$ cat src/rtl/drum_timing_track.sv
// Drum timing-track generator: derives the Z2 word-sync and Z3 serial sector-address
// tracks, plus bit/word position counters, from the Z1 bit clock.
module drum_timing_track #(
  parameter int unsigned BPW    = 40,
  parameter int unsigned ADDR_W = 7,
  parameter int unsigned WORDS  = 128
) (
  input  logic              CLK,
  input  logic              CLR,
  input  logic              EN,
  output logic              Z2,
  output logic              _Z2,
  output logic              Z3,
  output logic              _Z3,
  output logic [5:0]        BIT,
  output logic [ADDR_W-1:0] WORD,
  output logic              IDX,
  output logic              WEND
);

  if (BPW < ADDR_W + 10) begin : g_bad_bpw
    $error("drum_timing_track: BPW must be >= ADDR_W+10");
  end
  if (WORDS > (1 << ADDR_W)) begin : g_bad_words
    $error("drum_timing_track: WORDS must be <= 2**ADDR_W");
  end
  if (BPW > 64) begin : g_bad_bit_width
    $error("drum_timing_track: BPW must fit the 6-bit BIT output");
  end

  localparam logic [5:0]        LAST_BIT  = 6'(BPW - 1);
  localparam logic [ADDR_W-1:0] LAST_WORD = ADDR_W'(WORDS - 1);
  localparam logic [5:0]        Z2_A_LO   = 6'(BPW - 9);
  localparam logic [5:0]        Z2_A_HI   = 6'(BPW - 7);
  localparam logic [5:0]        Z2_B_LO   = 6'(BPW - 2);
  localparam int unsigned       Z3_START  = BPW - ADDR_W - 1;

  logic [5:0]        bit_q,  bit_nxt;
  logic [ADDR_W-1:0] word_q, word_nxt;
  logic [ADDR_W-1:0] addr_nxt;
  logic              z2_q, z2_nxt;
  logic              z3_q, z3_nxt;
  logic              idx_q, idx_nxt;
  logic              wend_q, wend_nxt;

  // Outputs are decoded from the next position so they register in step with the counters.
  always_comb begin
    bit_nxt  = bit_q + 6'd1;
    word_nxt = word_q;
    if (bit_q == LAST_BIT) begin
      bit_nxt  = '0;
      word_nxt = (word_q == LAST_WORD) ? '0 : word_q + 1'b1;
    end

    // Sector-ahead addressing: the field announces the word that follows.
    addr_nxt = (word_nxt == LAST_WORD) ? '0 : word_nxt + 1'b1;

    z2_nxt = ((bit_nxt >= Z2_A_LO) && (bit_nxt <= Z2_A_HI)) || (bit_nxt >= Z2_B_LO);

    z3_nxt = 1'b0;
    for (int unsigned k = 0; k < ADDR_W; k++) begin
      if (bit_nxt == 6'(Z3_START + k)) begin
        z3_nxt = addr_nxt[k];
      end
    end

    idx_nxt  = (word_nxt == '0) && (bit_nxt == '0);
    wend_nxt = (bit_nxt == LAST_BIT);
  end

  // Falling-edge update mirrors master-slave flip-flop output timing on the drum.
  always_ff @(negedge CLK or negedge CLR) begin
    if (!CLR) begin
      bit_q  <= '0;
      word_q <= '0;
      z2_q   <= 1'b0;
      z3_q   <= 1'b0;
      idx_q  <= 1'b1;
      wend_q <= 1'b0;
    end else if (EN) begin
      bit_q  <= bit_nxt;
      word_q <= word_nxt;
      z2_q   <= z2_nxt;
      z3_q   <= z3_nxt;
      idx_q  <= idx_nxt;
      wend_q <= wend_nxt;
    end
  end

  assign Z2   = z2_q;
  assign _Z2  = ~z2_q;
  assign Z3   = z3_q;
  assign _Z3  = ~z3_q;
  assign BIT  = bit_q;
  assign WORD = word_q;
  assign IDX  = idx_q;
  assign WEND = wend_q;

endmodule

$ cat config.mk
export PLATFORM = asap7
export DESIGN_NAME = drum_timing_track
export DESIGN_NICKNAME = d
export VERILOG_FILES = /design/src/rtl/drum_timing_track.sv
export SDC_FILE = /design/constraint.sdc
export NUM_CORES = 1
export LEC_CHECK = 0
export BUFFER_PORTS_ARGS = -buffer_cell BUFx4_ASAP7_75t_R
export CAP_MARGIN = 25
export CORE_ASPECT_RATIO = 1.5
export CORE_UTILIZATION = 61
export CORNER = WC
export CTS_CLUSTER_DIAMETER = 50
export DETAILED_ROUTE_END_ITERATION = 6
export PLACE_DENSITY = 0.86
export SLEW_MARGIN = 10
export SYNTH_ARGS = -nofsm -noshare
export SYNTH_HDL_FRONTEND = slang
export SYNTH_SLANG_ARGS = --single-unit
$ cat constraint.sdc
# times in ps, capacitances in fF
create_clock -name CLK -period 950 [get_ports CLK]
set_input_delay 47.5 -clock CLK [delete_from_list [all_inputs] [get_ports CLK]]
set_output_delay 47.5 -clock CLK [all_outputs]
set_load 3 [all_outputs]
==> impl_results.rst, run 1 <==
.. list-table::
   :header-rows: 1

   * - Metric
     - Value
   * - Status
     - finished, final reports clean
   * - Aggregate negative setup slack
     - 0 ps
   * - Mean area per synthesized cell
     - 0.1326 um^2
   * - Sequential fraction of design power
     - 32.0%
   * - Max Buffers Root-to-Sink
     - 2
   * - Worst endpoint required time
     - 903 ps
   * - Instance count of the mapped netlist
     - 137
   * - Path type of the worst setup path
     - flip-flop to primary output
   * - Detailed Place HPWL
     - 259.7 um
   * - Element type at the critical path end
     - primary output
   * - Initial core utilization
     - 63.32%
   * - Final routed DRC violation total
     - 0
   * - Root cell of the clock tree
     - BUFx2_ASAP7_75t_R
   * - Largest voltage drop on the vdd net
     - 1888 uV
   * - # diodes
     - 0
   * - RD Place Congestion
     - 0.5079
   * - Pin count of the biggest net entering global routing
     - 18
   * - Resize count post-CTS
     - 0
   * - Most frequent cells in the layout
     - INVx1_ASAP7_75t_R, BUFx4_ASAP7_75t_R, DFFASRHQNx1_ASAP7_75t_R, TIEHIx1_ASAP7_75t_R, NOR2x1_ASAP7_75t_R
   * - Pwr Density
     - 5741 nW/um^2
   * - Grt ovf
     - 0
   * - Overall routed net length
     - 345 um
   * - Maximum capacitance violations
     - 0
   * - GRT Overall Usage
     - 7.814%
   * - Synthesized cell area
     - 18.17 um^2
   * - Layout overhead on the synthesized area
     - 23.43%
   * - Clock buffer count from CTS
     - 3
   * - Total power consumption of the routed design
     - 0.1287 mW
   * - Die Ht
     - 8.683 um
   * - Number of buffers inserted for hold repair after clock tree synthesis
     - 0
   * - Number of global-route vias before repair
     - 1,368
   * - Total core area
     - 28.69 um^2
   * - Transition time of the tightest slew-check pin
     - 140.3 ps
   * - Clock net sink count
     - 17
   * - Post-CTS Setup Repair Bufs
     - 0
   * - Switching pwr
     - 0.05933 mW
   * - Share of post-route cells with drive strength above 1
     - 29.89%
   * - Clock tree from TritonCTS
     - built
   * - Clock share of power
     - 11.7%
   * - Boundary Pins
     - 22
   * - Logic gate share of total power
     - 56.3%
   * - Number of nets with antenna violations after detailed routing
     - 0
   * - Max Transition Viols Final
     - 0
   * - Count of filler cells inserted in the layout
     - 148
   * - Length of the first detailed-routing pass in iterations
     - 2
   * - Number of hold violations in the final report
     - 0
   * - Leading cell types by total area after synthesis
     - DFFASRHQNx1_ASAP7_75t_R, XNOR2x2_ASAP7_75t_R, NOR2x1_ASAP7_75t_R
   * - H-tree levels
     - 1
   * - Multi-input gate area
     - 9.769 um^2
   * - Yosys warning count
     - 1
   * - Width of the chip
     - 6.455 um
   * - M3 WL
     - 196 um
   * - Initial detailed-routing violation count
     - 70
   * - Max transition margin
     - 56.16%
   * - Leak pwr
     - 209.0 nW
   * - Critical path peak fanout
     - 10
   * - WL/cell
     - 1.487 um
   * - Area share of the leading cell type in the synthesized netlist
     - 35.47%
   * - Most common cell after layout, fill and taps aside
     - INVx1_ASAP7_75t_R
   * - Net switching fraction of the power
     - 46.09%
   * - Critical path data arrival time
     - 815 ps
   * - Startpoint class of the critical path
     - flip-flop
   * - Library cell with the largest summed area after synthesis
     - DFFASRHQNx1_ASAP7_75t_R
   * - Count of state elements after synthesis
     - 17
   * - RSZ-0062 raised after global routing
     - false
   * - Number of rows in the core area
     - 24
   * - Worst clock skew on the final layout
     - 8.968 ps
   * - CTS clk-pin slew, worst paths
     - 21 ps
   * - NumNets Final
     - 188
   * - Average via count per standard cell
     - 6.129
   * - Die ar.
     - 56.05 um^2
   * - Count of input and output buffers
     - 21
   * - DRT M2 WL
     - 108 um
   * - Internal Dissipation
     - 0.06920 mW
   * - Via count
     - 1,422
   * - Yosys cell types
     - 29
   * - Fraction of the yosys area taken by sequential cells
     - 35.47%
   * - FF/Latch Area
     - 6.444 um^2
   * - HP Class
     - flip-flop to flip-flop
   * - Routed M4 length
     - 26 um
   * - Clock network latency to the later pin of the worst-skew pair
     - 91 ps
   * - Setup violations, final
     - 0
   * - Global-route wire length before repair
     - 566 um
==> path summary, 6_finish.rpt <==
path / from / endpoint / slack, ps / cells past startpoint
setup / recovery: BIT[0]$_DFFE_NN0P_ / BIT[0] / 88 / 2
hold / removal: Z2$_DFFE_NN0P_ / Z2$_DFFE_NN0P_ / 88 / 1
setup reg to reg: BIT[0]$_DFFE_NN0P_ / IDX$_DFFE_NN1P_ / 452 / 6
hold reg to reg: Z2$_DFFE_NN0P_ / Z2$_DFFE_NN0P_ / 88 / 1
max in group asynchronous: CLR / IDX$_DFFE_NN1P_ / 461 / 1
min in group asynchronous: CLR / WORD[6]$_DFFE_NN0P_ / 438 / 1
==> cells in the mapped netlist <==
| library cell | number |
|---|---|
| AO22x2_ASAP7_75t_R | 1 |
| OR5x1_ASAP7_75t_R | 2 |
| INVx2_ASAP7_75t_R | 1 |
| AND5x1_ASAP7_75t_R | 3 |
| XNOR2x1_ASAP7_75t_R | 3 |
| OA21x2_ASAP7_75t_R | 4 |
| XNOR2x2_ASAP7_75t_R | 9 |
| OA31x2_ASAP7_75t_R | 2 |
| OA22x2_ASAP7_75t_R | 1 |
| OR4x1_ASAP7_75t_R | 3 |
| AO221x1_ASAP7_75t_R | 1 |
| OR2x2_ASAP7_75t_R | 8 |
| OA211x2_ASAP7_75t_R | 2 |
| DFFASRHQNx1_ASAP7_75t_R | 17 |
| AND3x1_ASAP7_75t_R | 6 |
| BUFx2_ASAP7_75t_R | 8 |
| AND4x1_ASAP7_75t_R | 6 |
| NAND2x2_ASAP7_75t_R | 1 |
| BUFx6f_ASAP7_75t_R | 3 |
| NOR2x1_ASAP7_75t_R | 10 |
| AO32x1_ASAP7_75t_R | 2 |
| TIEHIx1_ASAP7_75t_R | 1 |
| AO21x1_ASAP7_75t_R | 5 |
| OAI21x1_ASAP7_75t_R | 5 |
| AOI21x1_ASAP7_75t_R | 2 |
| AND2x2_ASAP7_75t_R | 1 |
| OR3x1_ASAP7_75t_R | 9 |
| NAND2x1_ASAP7_75t_R | 2 |
| INVx1_ASAP7_75t_R | 19 |
==> kinds of logic after synthesis <==
kind of cell,after synthesis,share of synthesized area [%]
XOR/XNOR,12,10.83
AND/OR/NAND/NOR,51,26.40
other,1,0.2408
buffers and inverters,31,10.51
flip-flops,17,35.47
AO/OA/AOI/OAI,25,16.53
==> per-stage QoR <==
step           setup slack, ps  hold WS [ps]  util [%]  instances  cell area, um^2
4_1_cts                  89.12         88.39     78.15        232            22.42
3_5_place_dp             155.4         88.70     74.80        212            21.46
6_report                 87.91         87.90     78.15        232            22.42
5_1_grt                  75.20         93.53     78.15        232            22.42
3_3_place_gp             159.4         88.35     74.80        212            21.46
2_1_floorplan            187.5         111.7         -        153            18.87
==> worst max-delay path: stages (launching register included) <==
cell and delay (ps):
DFFASRHQNx1_ASAP7_75t_R 139, INVx1_ASAP7_75t_R 52, BUFx4_ASAP7_75t_R 55
==> area by class of cell <==
cell class | count | share of cell area, %
Clock buffer | 3 | 0.9753
Tie cell | 17 | 3.316
Sequential cell | 17 | 28.74
Clock inverter | 18 | 3.511
Inverter | 19 | 3.771
Timing Repair Buffer | 22 | 9.883
Multi-Input combinational cell | 88 | 43.56
Tap cell | 48 | 6.242
==> state kept, by name, indices dropped and copies added (netlist names) <==
signal and flops:
WEND 1, BIT 6, Z3 1, WORD 7, Z2 1, IDX 1
==> routing by layer <==
| metal | vias to the layer above | part of all wire (%) | global-route usage [%] |
|---|---|---|---|
| M7 | - | 0 | 0 |
| M6 | 0 | 0 | 0 |
| M5 | 0 | 3.5 | 3.778 |
| M4 | 21 | 7.5 | 2.622 |
| M3 | 92 | 57 | 17.31 |
| M2 | 774 | 31 | 14.08 |
| M1 | 535 | - | - |
==> power groups by stage <==
stage | sequential [mW] | clock, mW | combinational (mW)
2_1_floorplan | 0.0331 | 0.00327 | 0.0659
3_5_place_dp | 0.0415 | 0.00327 | 0.0723
5_1_grt | 0.0420 | 0.0165 | 0.0752
4_1_cts | 0.0411 | 0.0150 | 0.0726
6_report | 0.0412 | 0.0151 | 0.0725
3_3_place_gp | 0.0412 | 0.00327 | 0.0716
Power figures use the tool's default switching activity.
==> run 2: changes to the inputs <==
--- a/config.mk
+++ b/config.mk
@@ -7,12 +7,14 @@
 export LEC_CHECK = 0
 export BUFFER_PORTS_ARGS = -buffer_cell BUFx4_ASAP7_75t_R
 export CAP_MARGIN = 25
+export CELL_PAD_IN_SITES_DETAIL_PLACEMENT = 1
+export CELL_PAD_IN_SITES_GLOBAL_PLACEMENT = 2
 export CORE_ASPECT_RATIO = 1.5
-export CORE_UTILIZATION = 61
+export CORE_UTILIZATION = 40
 export CORNER = WC
 export CTS_CLUSTER_DIAMETER = 50
 export DETAILED_ROUTE_END_ITERATION = 6
-export PLACE_DENSITY = 0.86
+export PLACE_DENSITY = 0.87
 export SLEW_MARGIN = 10
 export SYNTH_ARGS = -nofsm -noshare
 export SYNTH_HDL_FRONTEND = slang
==> impl_results.rst, run 2 (synthesis gave the netlist of run 1 again) <==
.. list-table::
   :header-rows: 1

   * - Metric
     - Value
   * - Status
     - finished, final reports clean
   * - Number of flip-flops under the largest register name
     - 7 (unchanged)
   * - Clock tree from TritonCTS
     - built
   * - Die ar.
     - 76.92 um^2 (+37%)
   * - Clock net sink count
     - 17 (unchanged)
   * - Total core area
     - 44.18 um^2 (+54%)
   * - Crit. Startpoint
     - BIT[5]$_DFFE_NN0P_
   * - Leak pwr
     - 209.3 nW (+0.14%)
   * - Number of hold violations in the final report
     - 0 (unchanged)
   * - Maximum capacitance violations
     - 0 (unchanged)
   * - CTS clk-pin slew, worst paths
     - 22 ps (about the same)
   * - Aggregate negative setup slack
     - 0 ps (unchanged)
   * - Startpoint class of the critical path
     - flip-flop
   * - Initial detailed-routing violation count
     - 13 (-81%)
   * - Number of buffers inserted for hold repair after clock tree synthesis
     - 0 (unchanged)
   * - Max transition margin
     - 51.29% (-4.9 points)
   * - Share of post-route cells with drive strength above 1
     - 30.43% (+0.54 points)
   * - GRT Overall Usage
     - 6.578% (-1.2 points)
   * - Length of the first detailed-routing pass in iterations
     - 3 (+1)
   * - Critical path peak fanout
     - 13 (+3)
   * - Worst reg2reg path depth
     - 6 (unchanged)
   * - Resize count post-CTS
     - 0 (unchanged)
   * - Global-route wire length before repair
     - 637 um (+13%)
   * - # diodes
     - 0 (unchanged)
   * - Worst setup slack for register-to-register paths
     - 457 ps (+5 ps)
   * - Average via count per standard cell
     - 5.508 (-10%)
   * - Detailed Place HPWL
     - 293.4 um (+13%)
   * - Layout overhead on the synthesized area
     - 25.52%
   * - Most frequent cells in the layout
     - INVx1_ASAP7_75t_R, BUFx4_ASAP7_75t_R, DFFASRHQNx1_ASAP7_75t_R, TIEHIx1_ASAP7_75t_R, NOR2x1_ASAP7_75t_R
   * - Most common cell after layout, fill and taps aside
     - INVx1_ASAP7_75t_R
   * - Element type at the critical path end
     - primary output
   * - Boundary Pins
     - 22 (unchanged)
   * - Fraction of the core area covered by cells at the end of the flow
     - 51.62% (-27 points)
   * - Path type of the worst setup path
     - flip-flop to primary output
   * - Post-CTS Setup Repair Bufs
     - 0 (unchanged)
   * - Final routed DRC violation total
     - 0 (unchanged)
   * - Transition time of the tightest slew-check pin
     - 155.9 ps (+15.60 ps)
   * - Root cell of the clock tree
     - BUFx2_ASAP7_75t_R
   * - Via count
     - 1,344 (-5.5%)
   * - Hold path startpoint
     - Z2$_DFFE_NN0P_
   * - Width of the chip
     - 7.502 um (+16%)
   * - NumNets Final
     - 188 (unchanged)
   * - Number of nets with antenna violations after detailed routing
     - 0 (unchanged)
   * - Initial core utilization
     - 41.12% (-22 points)
   * - Number of rows in the core area
     - 30 (+25%)
   * - Reg2Reg Capture Point
     - IDX$_DFFE_NN1P_
   * - Capturing element of the worst setup path
     - BIT[5]
   * - Overall routed net length
     - 382 um (+11%)
   * - Pin count of the biggest net entering global routing
     - 18 (unchanged)
   * - WL/cell
     - 1.566 um (+5.3%)
   * - HP Class
     - flip-flop to flip-flop
   * - RSZ-0062 raised after global routing
     - false
   * - Number of global-route vias before repair
     - 1,383 (+1.1%)
   * - Max Transition Viols Final
     - 0 (unchanged)
   * - Worst endpoint required time
     - 903 ps (about the same)
   * - Max Buffers Root-to-Sink
     - 2 (unchanged)
   * - Largest voltage drop on the vdd net
     - 1727 uV (-8.5%)
   * - H-tree levels
     - 1 (unchanged)
   * - Worst clock skew on the final layout
     - 11.33 ps (+2.366 ps)
   * - Die Ht
     - 10.25 um (+18%)
   * - Grt ovf
     - 0 (unchanged)
   * - Pwr Density
     - 5676 nW/um^2 (-1.1%)
   * - Clock network latency to the later pin of the worst-skew pair
     - 94 ps (+3 ps)
   * - Launch instance of the worst register-to-register path
     - BIT[1]$_DFFE_NN0P_
   * - RD Place Congestion
     - 0.4901 (-3.5%)
   * - Count of input and output buffers
     - 21 (unchanged)
   * - Setup violations, final
     - 0 (unchanged)
   * - Critical path data arrival time
     - 833 ps (+19 ps)
   * - Clock buffer count from CTS
     - 3 (unchanged)
==> run 2: changes by cell type in the layout (fill, tap and decap cells not counted) <==
| cell | before | now |
|---|---|---|
| INVx1_ASAP7_75t_R | 36 | 35 |
| INVx3_ASAP7_75t_R | 0 | 1 |
==> run 2: power by group <==
group / internal, mW / switching (mW)
registers: 0.0271 / 0.0141
clock network: 0.00550 / 0.0101
logic: 0.0369 / 0.0354
total: 0.0695 / 0.0597
==> run 2: stage by stage <==
step / area, um^2 / power [mW] / hold WS (ps) / instances / worst slack, ps
floorplan: 18.87 / 0.1022 / 111.7 / 153 / 187.5
global placement: 21.81 / 0.1172 / 88.65 / 224 / 156.1
detailed placement: 21.81 / 0.1180 / 90.51 / 224 / 153.5
CTS: 22.80 / 0.1305 / 89.92 / 244 / 68.23
global route: 22.80 / 0.1361 / 93.36 / 244 / 50.81
finish: 22.80 / 0.1294 / 88.26 / 244 / 69.01
==> run 2: worst min path at each step <==
stage	to	slack [ps]	cells after the start
final	Z2$_DFFE_NN0P_	88	1
after global routing	Z2$_DFFE_NN0P_	93	1
after CTS	Z2$_DFFE_NN0P_	90	1
after detailed placement	Z2$_DFFE_NN0P_	91	1
after global placement	Z2$_DFFE_NN0P_	89	1
after floorplan	Z2$_DFFE_NN0P_	112	1
==> run 2: critical path, stage by stage (launching register included) <==
cell and delay, ps:
DFFASRHQNx1_ASAP7_75t_R 149, INVx1_ASAP7_75t_R 58, BUFx4_ASAP7_75t_R 61
==> run 2: area by class of cell <==
type	instances	area, um^2
clock buffers	3	0.2187
multi-input cells	88	9.769
fillers	350	21.37
inverters	19	0.8456
well taps	60	1.750
clock inverters	18	0.8165
tie cells	17	0.7436
flip-flops and latches	17	6.444
repair buffers	22	2.216
==> run 2: metal layers <==
| layer | vias up | routed length, um | GRT usage, % |
|---|---|---|---|
| M6 | 0 | 0 | 0 |
| M4 | 24 | 25 | 1.893 |
| M1 | 534 | - | - |
| M2 | 727 | 125 | 11.81 |
| M5 | 0 | 22 | 4.508 |
| M3 | 59 | 208 | 13.96 |
| M7 | - | 0 | 0 |
==> run 3: changes to the inputs <==
--- a/config.mk
+++ b/config.mk
@@ -5,16 +5,19 @@
 export SDC_FILE = /design/constraint.sdc
 export NUM_CORES = 1
 export LEC_CHECK = 0
+export ABC_AREA = 1
 export BUFFER_PORTS_ARGS = -buffer_cell BUFx4_ASAP7_75t_R
 export CAP_MARGIN = 25
 export CELL_PAD_IN_SITES_DETAIL_PLACEMENT = 1
 export CELL_PAD_IN_SITES_GLOBAL_PLACEMENT = 2
 export CORE_ASPECT_RATIO = 1.5
-export CORE_UTILIZATION = 40
+export CORE_UTILIZATION = 41
 export CORNER = WC
 export CTS_CLUSTER_DIAMETER = 50
 export DETAILED_ROUTE_END_ITERATION = 6
-export PLACE_DENSITY = 0.87
+export GPL_TIMING_DRIVEN = 0
+export PLACE_DENSITY = 0.88
+export REMOVE_ABC_BUFFERS = 1
 export SLEW_MARGIN = 10
 export SYNTH_ARGS = -nofsm -noshare
 export SYNTH_HDL_FRONTEND = slang
==> impl_results.rst, run 3 <==
.. list-table::
   :header-rows: 1

   * - Metric
     - Value
   * - Status
     - finished, final reports clean
   * - Synth top cells by count
     - INVx1_ASAP7_75t_R, NOR2x1_ASAP7_75t_R, DFFASRHQNx1_ASAP7_75t_R
   * - Via count
     - 1,536 (+14%)
   * - RD Place Congestion
     - 0.4845 (-1.1%)
   * - Synthesized cell area
     - 21.86 um^2 (+20%)
   * - Grt ovf
     - 0 (unchanged)
   * - Number of rows in the core area
     - 32 (+6.7%)
   * - Main synth FF type
     - DFFASRHQNx1_ASAP7_75t_R
   * - Overall routed net length
     - 428 um (+12%)
   * - Initial detailed-routing violation count
     - 20 (+7)
   * - Startpoint class of the critical path
     - flip-flop
   * - Number of nets with antenna violations after detailed routing
     - 0 (unchanged)
   * - Most common cell after layout, fill and taps aside
     - INVx1_ASAP7_75t_R
   * - Largest voltage drop on the vdd net
     - 2036 uV (+18%)
   * - Share of post-route cells with drive strength above 1
     - 26.94% (-3.5 points)
   * - Width of the chip
     - 7.961 um (+6.1%)
   * - Leak pwr
     - 267.5 nW (+28%)
   * - Post-CTS Setup Repair Bufs
     - 0 (unchanged)
   * - Path type of the worst setup path
     - flip-flop to primary output
   * - Root cell of the clock tree
     - BUFx2_ASAP7_75t_R
   * - Max transition margin
     - 56.44% (+5.2 points)
   * - CTS clk-pin slew, worst paths
     - 22 ps (about the same)
   * - Max Transition Viols Final
     - 0 (unchanged)
   * - Clock buffer count from CTS
     - 3 (unchanged)
   * - Detailed Place HPWL
     - 350.8 um (+20%)
   * - Pin count of the biggest net entering global routing
     - 27 (+9)
   * - Total power consumption of the routed design
     - 0.1260 mW (-2.6%)
   * - Layout overhead on the synthesized area
     - 22.62%
   * - Total core area
     - 50.86 um^2 (+15%)
   * - Critical path data arrival time
     - 826 ps (-8 ps)
   * - Die ar.
     - 87.11 um^2 (+13%)
   * - Number of global-route vias before repair
     - 1,649 (+19%)
   * - Yosys cell types
     - 30 (+3.4%)
   * - Count of placed standard cells including taps
     - 263 (+17%)
   * - Worst clock skew on the final layout
     - 12.84 ps (+1.510 ps)
   * - Final routed DRC violation total
     - 0 (unchanged)
   * - Boundary Pins
     - 22 (unchanged)
   * - Synth async-reset ratio
     - 100.0% (unchanged)
   * - Initial core utilization
     - 42.98% (+1.9 points)
   * - Critical path peak fanout
     - 5 (-8)
   * - Global-route wire length before repair
     - 717 um (+13%)
   * - Worst endpoint required time
     - 903 ps (about the same)
   * - Area share of the leading cell type in the synthesized netlist
     - 29.49% (-6.0 points)
   * - Transition time of the tightest slew-check pin
     - 139.4 ps (-16.49 ps)
   * - Clock tree from TritonCTS
     - built
   * - H-tree levels
     - 1 (unchanged)
   * - Library cell with the largest summed area after synthesis
     - DFFASRHQNx1_ASAP7_75t_R
   * - WL/cell
     - 1.512 um (-3.4%)
   * - RSZ-0062 raised after global routing
     - false
   * - Number of hold violations in the final report
     - 0 (unchanged)
   * - Pwr Density
     - 4703 nW/um^2 (-17%)
   * - GRT Overall Usage
     - 6.454% (-0.12 points)
   * - Length of the first detailed-routing pass in iterations
     - 2 (-1)
   * - Leading cell type by number of instances after synthesis
     - INVx1_ASAP7_75t_R
   * - Mean area per synthesized cell
     - 0.1286 um^2 (-3.1%)
   * - Max Buffers Root-to-Sink
     - 2 (unchanged)
   * - Aggregate negative setup slack
     - 0 ps (unchanged)
   * - Fraction of the yosys area taken by sequential cells
     - 29.49% (-6.0 points)
   * - Cell Count, Final, Fillers Out
     - 283 (+16%)
   * - HP Class
     - flip-flop to flip-flop
   * - Leading cell types by total area after synthesis
     - DFFASRHQNx1_ASAP7_75t_R, NOR2x1_ASAP7_75t_R, OAI21x1_ASAP7_75t_R
   * - Number of flip-flops under the largest register name
     - 7 (unchanged)
   * - Count of input and output buffers
     - 21 (unchanged)
   * - Die Ht
     - 10.94 um (+6.7%)
   * - Resize count post-CTS
     - 0 (unchanged)
   * - Instance count of the mapped netlist
     - 170 (+24%)
   * - Number of buffers inserted for hold repair after clock tree synthesis
     - 0 (unchanged)
   * - Clock network latency to the later pin of the worst-skew pair
     - 96 ps (+2 ps)
   * - Setup violations, final
     - 0 (unchanged)
   * - Yosys warning count
     - 1 (unchanged)
   * - # diodes
     - 0 (unchanged)
   * - Element type at the critical path end
     - primary output
   * - Clock net sink count
     - 17 (unchanged)
   * - Average via count per standard cell
     - 5.428 (-1.5%)
   * - Maximum capacitance violations
     - 0 (unchanged)
   * - Count of state elements after synthesis
     - 17 (unchanged)
   * - NumNets Final
     - 223 (+19%)
   * - Most frequent cells in the layout
     - INVx1_ASAP7_75t_R, BUFx4_ASAP7_75t_R, NOR2x1_ASAP7_75t_R
   * - Count of filler cells inserted in the layout
     - 403 (+15%)
run 3: changes by cell type in the layout (fill, tap and decap cells not counted), sizes merged, moves of 4 or more:
| cell | delta |
|---|---|
| AND4 | -6 |
| AO21 | +9 |
| AOI21 | +6 |
| INV | +11 |
| NAND2 | +13 |
| NAND3 | +8 |
| NOR2 | +14 |
| NOR3 | +4 |
| OAI21 | +6 |
| OR2 | -8 |
| OR3 | -6 |
| XNOR2 | -11 |
| XOR2 | +8 |
run 3: kinds of logic (layout without fill, tap and decap cells):
| family | count (synthesis) | count (layout) | synth area share (%) |
|---|---|---|---|
| other | 1 | 17 | 0.2001 |
| AOI/OAI and AO/OA | 40 | 40 | 19.68 |
| and+or+nand+nor | 64 | 64 | 33.76 |
| xor gates and xnor gates | 9 | 9 | 6.671 |
| buffers and inverters | 39 | 72 | 10.21 |
| DFF | 17 | 17 | 29.49 |
run 3: cell type report:
type	count	area [um^2]	share of cell area, %
Multi-Input combinational cell	113	13.14	49.02
Tap cell	64	1.866	6.964
Clock inverter	18	0.8165	3.047
Tie cell	17	0.7436	2.775
Clock buffer	3	0.2187	0.8161
Sequential cell	17	6.444	24.05
Timing Repair Buffer	21	2.143	7.998
Inverter	30	1.429	5.332
run 3: layer usage:
layer,wire (um),part of all wire (%),track usage [%],vias up
M7,0,0,0,-
M6,0,0,0,0
M5,14,3.3,2.364,0
M4,35,8.2,2.545,23
M3,246,57,14.90,65
M2,132,31,11.13,834
M1,-,-,-,614
run 3: through the flow:
stage	instance area [um^2]	util (%)	hold slack, ps	worst slack (ps)
after floorplan	21.80	-	102.9	228.3
after global placement	25.81	50.75	89.39	176.2
after detailed placement	25.81	50.75	91.41	173.2
after CTS	26.80	52.70	90.97	75.26
after global routing	26.80	52.70	94.52	62.25
final	26.80	52.70	91.39	76.57
run 3: path summary, 6_finish.rpt:
check / startpoint / end / slack (ps) / cells past startpoint
setup / recovery: BIT[3]$_DFFE_NN0P_ / BIT[3] / 77 / 2
setup reg to reg: BIT[0]$_DFFE_NN0P_ / IDX$_DFFE_NN1P_ / 395 / 10
max in group asynchronous: CLR / IDX$_DFFE_NN1P_ / 464 / 1
min in group asynchronous: CLR / BIT[2]$_DFFE_NN0P_ / 434 / 1
hold / removal: Z2$_DFFE_NN0P_ / Z2$_DFFE_NN0P_ / 91 / 1
hold reg to reg: Z2$_DFFE_NN0P_ / Z2$_DFFE_NN0P_ / 91 / 1
run 3: report_power, final:
group | total (mW) | internal [mW] | switching, mW
Clock | 0.0159 | 0.00553 | 0.0104
Sequential | 0.0330 | 0.0222 | 0.0107
Combinational | 0.0771 | 0.0323 | 0.0446
run 3: critical path, stage by stage, from the launching register on:
cell	delay [ps]
DFFASRHQNx1_ASAP7_75t_R	138
INVx1_ASAP7_75t_R	59
BUFx4_ASAP7_75t_R	58
